===== src/rtl/ex_muldiv_sequencer.sv =====
// EX-stage multiply/divide sequencer: shift-add multiply and restoring divide,
// one bit per cycle, owning HI/LO and stalling the front of the pipe while busy.
module ex_muldiv_sequencer #(
    parameter int WIDTH = 32,
    parameter int CNT_W = 6
) (
    input  logic             i_clk,
    input  logic             i_rst,
    input  logic             i_start,
    input  logic [1:0]       i_op,
    input  logic [WIDTH-1:0] i_data1,
    input  logic [WIDTH-1:0] i_data2,
    input  logic             i_flush,
    output logic             o_stall,
    output logic             o_busy,
    output logic             o_done,
    output logic [WIDTH-1:0] o_hi,
    output logic [WIDTH-1:0] o_lo
);

    typedef enum logic [1:0] {S_IDLE, S_RUN, S_DONE} state_t;

    state_t               state;
    logic [CNT_W-1:0]     count;
    logic [2*WIDTH-1:0]   acc;
    logic [WIDTH-1:0]     opnd;
    logic [WIDTH-1:0]     dividend_raw;
    logic                 is_div;
    logic                 neg_main;
    logic                 rem_neg;

    logic                 sign1, sign2;
    logic [WIDTH-1:0]     mag1, mag2;
    logic [WIDTH:0]       mul_sum;
    logic [WIDTH:0]       rem_shift;
    logic [WIDTH:0]       diff;
    logic [2*WIDTH-1:0]   acc_next;
    logic [2*WIDTH-1:0]   prod;
    logic [WIDTH-1:0]     quot, rem;
    logic [WIDTH-1:0]     hi_next, lo_next;

    // Signed ops run on magnitudes; signs are reapplied when HI/LO are written.
    always_comb begin
        sign1 = ~i_op[0] & i_data1[WIDTH-1];
        sign2 = ~i_op[0] & i_data2[WIDTH-1];
        mag1  = sign1 ? ('0 - i_data1) : i_data1;
        mag2  = sign2 ? ('0 - i_data2) : i_data2;
    end

    // Multiply: accumulator upper half gathers partial sums, lower half holds the
    // multiplier. Divide: upper half is the remainder, lower half shifts the
    // dividend out and the quotient in.
    always_comb begin
        mul_sum   = {1'b0, acc[2*WIDTH-1:WIDTH]} + (acc[0] ? {1'b0, opnd} : '0);
        rem_shift = acc[2*WIDTH-1:WIDTH-1];
        diff      = rem_shift - {1'b0, opnd};
        if (!is_div)
            acc_next = {mul_sum, acc[WIDTH-1:1]};
        else if (diff[WIDTH])
            acc_next = {rem_shift[WIDTH-1:0], acc[WIDTH-2:0], 1'b0};
        else
            acc_next = {diff[WIDTH-1:0], acc[WIDTH-2:0], 1'b1};
    end

    always_comb begin
        prod = neg_main ? ('0 - acc_next) : acc_next;
        quot = acc_next[WIDTH-1:0];
        rem  = acc_next[2*WIDTH-1:WIDTH];
        if (!is_div) begin
            hi_next = prod[2*WIDTH-1:WIDTH];
            lo_next = prod[WIDTH-1:0];
        end else if (opnd == '0) begin
            hi_next = dividend_raw;
            lo_next = '1;
        end else begin
            hi_next = rem_neg  ? ('0 - rem)  : rem;
            lo_next = neg_main ? ('0 - quot) : quot;
        end
    end

    always_ff @(posedge i_clk or posedge i_rst) begin
        if (i_rst) begin
            state        <= S_IDLE;
            count        <= '0;
            acc          <= '0;
            opnd         <= '0;
            dividend_raw <= '0;
            is_div       <= 1'b0;
            neg_main     <= 1'b0;
            rem_neg      <= 1'b0;
            o_hi         <= '0;
            o_lo         <= '0;
        end else begin
            case (state)
                S_IDLE: begin
                    if (i_start && !i_flush) begin
                        state        <= S_RUN;
                        count        <= CNT_W'(WIDTH - 1);
                        is_div       <= i_op[1];
                        neg_main     <= sign1 ^ sign2;
                        rem_neg      <= sign1;
                        dividend_raw <= i_data1;
                        if (i_op[1]) begin
                            acc  <= {{WIDTH{1'b0}}, mag1};
                            opnd <= mag2;
                        end else begin
                            acc  <= {{WIDTH{1'b0}}, mag2};
                            opnd <= mag1;
                        end
                    end
                end
                S_RUN: begin
                    if (i_flush) begin
                        state <= S_IDLE;
                    end else begin
                        acc   <= acc_next;
                        count <= count - CNT_W'(1);
                        if (count == '0) begin
                            state <= S_DONE;
                            o_hi  <= hi_next;
                            o_lo  <= lo_next;
                        end
                    end
                end
                S_DONE:  state <= S_IDLE;
                default: state <= S_IDLE;
            endcase
        end
    end

    // Stall is combinational so the issuing instruction is held in ID/EX.
    assign o_stall = (state == S_RUN) | ((state == S_IDLE) & i_start & ~i_flush);
    assign o_busy  = (state == S_RUN);
    assign o_done  = (state == S_DONE);

endmodule

===== config.mk =====
export PLATFORM = ihp-sg13g2
export DESIGN_NAME = ex_muldiv_sequencer
export DESIGN_NICKNAME = d
export VERILOG_FILES = /design/src/rtl/ex_muldiv_sequencer.sv
export SDC_FILE = /design/constraint.sdc
export NUM_CORES = 1
export LEC_CHECK = 0
export ABC_AREA = 1
export BUFFER_PORTS_ARGS = -buffer_cell sg13g2_buf_4
export CAP_MARGIN = 20
export CORE_AREA = 30 30 254 257
export DETAILED_ROUTE_END_ITERATION = 10
export DIE_AREA = 0 0 284 287
export PLACE_DENSITY = 0.79
export REMOVE_ABC_BUFFERS = 1
export SLEW_MARGIN = 5
export SYNTH_ARGS = -nofsm -noshare
export SYNTH_HDL_FRONTEND = slang
export SYNTH_SLANG_ARGS = --single-unit

===== constraint.sdc =====
create_clock -name i_clk -period 5.2 [get_ports i_clk]
set_clock_uncertainty 0.2 [all_clocks]
set_input_delay 0.52 -clock i_clk [delete_from_list [all_inputs] [get_ports i_clk]]
set_output_delay 0.52 -clock i_clk [all_outputs]
set_load 0.01 [all_outputs]

==> results of run 1 <==
metal layers:
| metal | part of all wire [%] | track usage [%] | routed length, µm | up-vias |
|---|---|---|---|---|
| Metal2 | 46 | 29.8 | 36000 | 8001 |
| Metal3 | 43 | 19.0 | 33500 | 1012 |
| Metal4 | 9.8 | 0.839 | 7620 | 31 |
| Metal1 | - | - | - | 8357 |
| Metal5 | 0.51 | 0.0378 | 394 | - |
flip-flops by register name, indices dropped and copies added, names as in the netlist:
register,cells
o_hi,32
o_lo,32
rem_neg,1
state,2
acc,64
neg_main,1
dividend_raw,32
is_div,1
opnd,32
count,6
logic make-up (layout without fill, tap and decap cells):
group,after synthesis,after routing
xor+xnor,132,132
mux,6,6
simple gates,988,988
buf+inv,503,680
compound gates,580,580
flops,203,203
placed cells by master, fill, tap and decap left out, types with 113 or more instances in the layout:
| cell | instances |
|---|---|
| nand2_1 | 335 |
| inv_1 | 306 |
| o21ai_1 | 226 |
| nor2_1 | 223 |
| dfrbpq_1 | 203 |
| a21oi_1 | 195 |
| buf_1 | 183 |
| nand3_1 | 141 |
| buf_4 | 136 |
| xnor2_1 | 115 |
| a22oi_1 | 113 |
stage by stage:
step                      util (%)  instances
after detailed placement      62.3       2555
after floorplan                  -       2236
final                         65.2       2589
after CTS                     65.2       2589
after global routing          65.2       2589
after global placement        62.3       2555
layout make-up:
| cell class | instances | area, µm² |
|---|---|---|
| Clock buffer | 34 | 1430 |
| Sequential cell | 203 | 9940 |
| Inverter | 327 | 1840 |
| Multi-Input combinational cell | 1706 | 16000 |
| Timing Repair Buffer | 319 | 3300 |
| Fill cell | 2646 | 17400 |
where the power goes:
part / switching, mW / internal [mW] / total [mW]
sequential: 0.210 / 2.47 / 2.68
clock: 0.479 / 0.875 / 1.36
combinational: 2.34 / 1.19 / 3.53
synthesized netlist by cell type (2+ instances only):
cell type  number  area (µm²)
mux2_1          4        72.6
a22oi_1       113        1230
inv_1         306        1670
nand2_1       335        2430
dfrbpq_1      203        9940
nor2b_2         4        50.8
a21o_1         21         267
xnor2_1       115        1670
a21oi_2         5        72.6
nor2_2         12         131
nand2_2        62         675
nand3_1       141        1280
buf_1         121         878
a21oi_1       195        1770
nand2b_1       59         535
mux2_2          2        39.9
buf_16          3         136
and2_1         13         118
nand4_1         9        98.0
buf_4          11         160
nor2b_1        39         354
or2_1           4        36.3
o21ai_1       226        2050
nor4_1         12         131
nor3_1         36         327
inv_4           3        32.7
nor3_2          2        32.7
nand3b_1       29         368
a221oi_1       20         290
nor2_1        223        1620
buf_2          15         136
inv_2          17         123
and3_1          8         102
xor2_1         17         247
buf_8          26         613
final timing paths:
path | end | startpoint | cells after the start | slack (ps)
setup reg to reg | o_hi[8]$_DFFE_PP0P_ | acc[32]$_DFFE_PP0P_ | 44 | 430
hold reg to reg | dividend_raw[7]$_DFFE_PP0P_ | dividend_raw[7]$_DFFE_PP0P_ | 2 | 90
hold / removal | dividend_raw[7]$_DFFE_PP0P_ | dividend_raw[7]$_DFFE_PP0P_ | 2 | 90
max in group asynchronous | o_lo[17]$_DFFE_PP0P_ | i_rst | 7 | 3260
setup / recovery | o_hi[8]$_DFFE_PP0P_ | acc[32]$_DFFE_PP0P_ | 44 | 430
min in group asynchronous | acc[0]$_DFFE_PP0P_ | i_rst | 2 | 350
worst min-delay path, delay by kind of cell (launching register included):
| kind | cells | cell delay [ps] |
|---|---|---|
| and+or+nand+nor | 1 | 40 |
| DFF | 1 | 170 |
| AOI/OAI and AO/OA | 1 | 40 |
==> flow_summary.ini, run 1 <==
[routing]
drc = 0
routed_wirelength_mm = 77.5
vias = 17400
via_per_inst = 6.72
wire_per_inst_um = 29.9
drtPass1Iterations = 5
drt-initial-drc-count = 1415
ant_nets = 0

[clock_tree]
clk_latency_ps = 320
clock-root-buffer = buf_8
hold_buffers = 0
cts_setup_buffers = 0
cts_buffers = 31
cts_tree = done
cts.clk_slew.worst_paths_ps = 30
cts_resized = 0
htreeDepth = 2
clock_sinks = 203
ctsLongestPathBuffers = 3

[synth]
yosys.area_share.simple_pct = 27.9
synth_comb_area_leader = simple AND/OR/NAND/NOR gates
synth.distinct_cells = 36
synth_area_mm2 = 0.0297
synth_compound_area_share_pct = 19.1
synth_xor_area_share_pct = 6.45
synth_seq_cells = 203
ys.warnings.count = 1
syn_avg_cell_area_um2 = 12.3
syn_inst = 2412
synth_ff_type = dfrbpq_1
yosysSeqAreaShare_pct = 33.5
synthMuxAreaShare_pct = 0.379

[placed_design]
placed_area_mm2 = 0.0311
port_buffers = 136
gp_congestion = 0.534
dpl_worst_slack_ps = 530
dp_hpwl_mm = 63.4

[pwr]
cellLeakagePower_nw = 1260
total_power_mw = 7.56
powerDensity_mw_per_mm2 = 233
ir_drop_uv = 7660

[sta]
slew_violations = 0
slew_headroom_pct = 76.5
hold_viol = 0
rsz0062_at_grt = no
fin_ws_ps = 428
fmax_mhz = 210
holdWs_ps = 87.8
worstMarginPinSlew_ps = 589
fin_setup_tns_ps = 0
timing.final.crit_share_pct = 91.8
drv_fanout = 0
layout_min_cycle_time_ps = 4770
setup_viol = 0

[worst_hold_path]
hold_class = flop to flop

[critical_path]
cp.required_ps = 5180
critPathSlowestCell = nand2_1
cp_max_fo = 6
crit_family = simple AND/OR/NAND/NOR gates
cp-end-kind = flop
worst_path_largest_cell_delay_ps = 300
crit_buf_inv = 3
critical_path_class = flop to flop
cp-start-kind = flop
crit_arrival_ps = 4750
cpMostUsedCell = nand2_2

[floorplan]
design.core.area_mm2 = 0.0499
die_w_um = 284
io_pins = 137
tapCellCount = 0
start_util_pct = 59.5
die-area_mm2 = 0.0815
die_h_um = 287
row_count = 59

[global_route]
grt_pass1_wl_mm = 116
gr-usage-all-layers_pct = 12.1
antenna_found_initial = 0
grt_max_degree = 9
overflow = 0
grt_pass1_vias = 16300

[cells_and_area]
area_growth_pct = 9.47
drive_gt1_share_pct = 10.7
nNetsFinal = 2658
final_area_mm2 = 0.0325
antenna_cells = 0

[outcome]
run_status = completed

[job]
maxCapViolCount = 0
No activity file was read; power rests on OpenSTA's default activity.
==> inputs of run 2 (changes only) <==
ABC_AREA = not set   (was 1)
CORE_AREA = 30 30 279 282   (was 30 30 254 257)
DIE_AREA = 0 0 309 312   (was 0 0 284 287)
PLACE_DENSITY = 0.78   (was 0.79)
==> run 2 against run 1 <==
  * Wire length increased by 21%
  * Critical path depth decreased by 26
  * Final cell count increased by 13%
  * Setup slack improved by 210 ps
  * Sequential share of layout area decreased by 4.7 points
  * Flip-flop and latch count unchanged
  * Non-clock buffer count increased by 102
  * Final area increased by 18%
  * Combinational power increased by 20%
  * Critical endpoint is now o_hi[26]$_DFFE_PP0P_
  * Largest cell class unchanged
  * Highest routed layer unchanged
==> flow_summary.ini, run 2 <==
[outcome]
run_status = completed

[critical_path]
cp.required_ps = 5190
critical_path_class = flop to flop
cpMostUsedCell = nand3_1
crit_path_cell_trace = buf_1, nand2b_1, a221oi_1, a21oi_1, a22oi_1, nand3_1, mux2_2, buf_1, or4_1, nand3_1, and4_1, nand3_1, nor2_2, nand4_1, o21ai_1, xnor2_1, a221oi_1, a21o_1
worst_path_largest_cell_delay_ps = 400
cp_max_fo = 8
cp-end-kind = flop
cp-start-kind = flop
critPathSlowestCell = nand3_1
crit_arrival_ps = 4550

[global_route]
grt_pass1_vias = 19900
grt_max_degree = 9
overflow = 0
antenna_found_initial = 0
grt_pass1_wl_mm = 142
gr-usage-all-layers_pct = 12.4

[sta]
fmax_mhz = 219
slew_headroom_pct = 75.1
slew_violations = 0
holdWs_ps = 85.3
layout_min_cycle_time_ps = 4560
drv_fanout = 0
worstMarginPinSlew_ps = 625
fin_setup_tns_ps = 0
rsz0062_at_grt = no
setup_viol = 0
timing.final.crit_share_pct = 87.7
hold_viol = 0

[clock_tree]
clock-root-buffer = buf_8
cts_resized = 0
cts_tree = done
clk_latency_ps = 310
htreeDepth = 2
cts_buffers = 31
clock_sinks = 203
hold_buffers = 0
ctsLongestPathBuffers = 3
cts_setup_buffers = 0
cts.clk_slew.worst_paths_ps = 30

[placed_design]
dp_hpwl_mm = 77.2
place_inst = 2897
gp_congestion = 0.558
port_buffers = 136
placed_area_mm2 = 0.0369

[job]
maxCapViolCount = 0

[routing]
ant_nets = 0
drt-initial-drc-count = 1832
via_per_inst = 7.24
wire_per_inst_um = 32.1
drc = 0
wl_metal2_mm = 43.9
routed_wirelength_mm = 94.0
wl_metal3_mm = 41.4
vias = 21200
dr_wl_metal4_mm = 8.43
drtPass1Iterations = 7

[floorplan]
start_util_pct = 59.1
die_w_um = 309
die-area_mm2 = 0.0964
row_count = 66
io_pins = 137
die_h_um = 312
design.core.area_mm2 = 0.0620
tapCellCount = 0

[cells_and_area]
area_growth_pct = 4.67
multiInputGateArea_mm2 = 0.0223
stdcell_count = 2931
largest_reg_flops = 64
ff_latch_area_mm2 = 0.00994
mostFrequentLayoutCell = nand2_1
fill_cells = 3316
antenna_cells = 0
nNetsFinal = 3000
layout_common_cells = 323 x nand2_1, 299 x o21ai_1, 284 x buf_1
regMostFlops = acc
drive_gt1_share_pct = 7.40
final_area_mm2 = 0.0384

[pwr]
ir_drop_uv = 8930
p_sw_share_pct = 41.0
p_sw_mw = 3.39
powerDensity_mw_per_mm2 = 215
comb_power_share_pct = 51.0
clkPwrFrac_pct = 16.5
total_power_mw = 8.27
cellLeakagePower_nw = 1690
seqPwrFrac_pct = 32.5
internal_power_mw = 4.87

[synth]
synthMuxAreaShare_pct = 4.81
netlist_top_cells_area = dfrbpq_1 27%, o21ai_1 7.4%, nand2_1 6.4%, xnor2_1 5.7%, mux2_1 4.7%
synth_comb_area_leader = simple AND/OR/NAND/NOR gates
syn_inst = 2852
synthTopCellsByCount = 323 x nand2_1, 299 x o21ai_1, 217 x nor2_1
synth_top_area_share_pct = 27.1
yosysSeqAreaShare_pct = 27.1
ys.warnings.count = 1
synth_area_mm2 = 0.0367
synth.distinct_cells = 40
synth_xor_area_share_pct = 9.35
synth_compound_area_share_pct = 18.4
yosysMostFrequentCell = nand2_1
yosys.area_share.simple_pct = 28.3
synth_seq_cells = 203
synth_ff_type = dfrbpq_1
yosysTopAreaCell = dfrbpq_1
syn_avg_cell_area_um2 = 12.9

[worst_hold_path]
hold_class = flop to flop
[run 2: worst max-delay path: cells and delay by family, from the launching register on]
family,cells,cell delay (ps)
buffers and inverters,2,360
flip-flops,1,230
XOR/XNOR,1,110
multiplexers,1,280
AND/OR/NAND/NOR,8,2140
AO/OA/AOI/OAI,6,1100
[run 2: final cells by class]
type,instances,share of cell area (%)
sequential,203,25.9
inverter,123,1.75
timing repair buffer,421,10.5
multi-input combinational,2150,58.1
clock buffer,34,3.74
[run 2: kinds of logic after synthesis]
| kind of cell | Yosys count |
|---|---|
| simple gates | 1147 |
| xor+xnor | 236 |
| flops | 203 |
| mux | 97 |
| compound gates | 670 |
| buf+inv | 499 |
[run 2: per-stage QoR]
stage / utilization [%] / setup slack, ps
after detailed placement: 59.5 / 884
after global routing: 61.8 / 362
final: 61.8 / 637
after global placement: 59.5 / 1050
after floorplan: - / -134
after CTS: 61.8 / 784
[run 2: power groups by stage]
stage          combinational [mW]  sequential [mW]  clock (mW)
6_report                     4.22             2.69        1.36
3_5_place_dp                 4.07             2.69           0
4_1_cts                      4.09             2.68        1.35
3_3_place_gp                 3.95             2.68           0
5_1_grt                      4.55             2.71        1.41
2_1_floorplan                2.72             2.83           0
[run 2: worst paths after layout]
kind	cells past startpoint	from	slack [ps]	end
worst max-delay path	18	opnd[6]$_DFFE_PP0P_	640	o_hi[26]$_DFFE_PP0P_
worst min-delay path	2	dividend_raw[14]$_DFFE_PP0P_	90	dividend_raw[14]$_DFFE_PP0P_
worst max register to register	18	opnd[6]$_DFFE_PP0P_	640	o_hi[26]$_DFFE_PP0P_
worst min register to register	2	dividend_raw[14]$_DFFE_PP0P_	90	dividend_raw[14]$_DFFE_PP0P_
max in group asynchronous	7	i_rst	3290	acc[56]$_DFFE_PP0P_
min in group asynchronous	3	i_rst	490	acc[1]$_DFFE_PP0P_
[run 2: per-layer routing]
| metal | share of wire (%) | track usage (%) | up-vias |
|---|---|---|---|
| Metal1 | - | - | 9974 |
| Metal2 | 47 | 29.9 | 9926 |
| Metal3 | 44 | 19.5 | 1275 |
| Metal4 | 9.0 | 1.06 | 46 |
| Metal5 | 0.34 | 0.0502 | - |
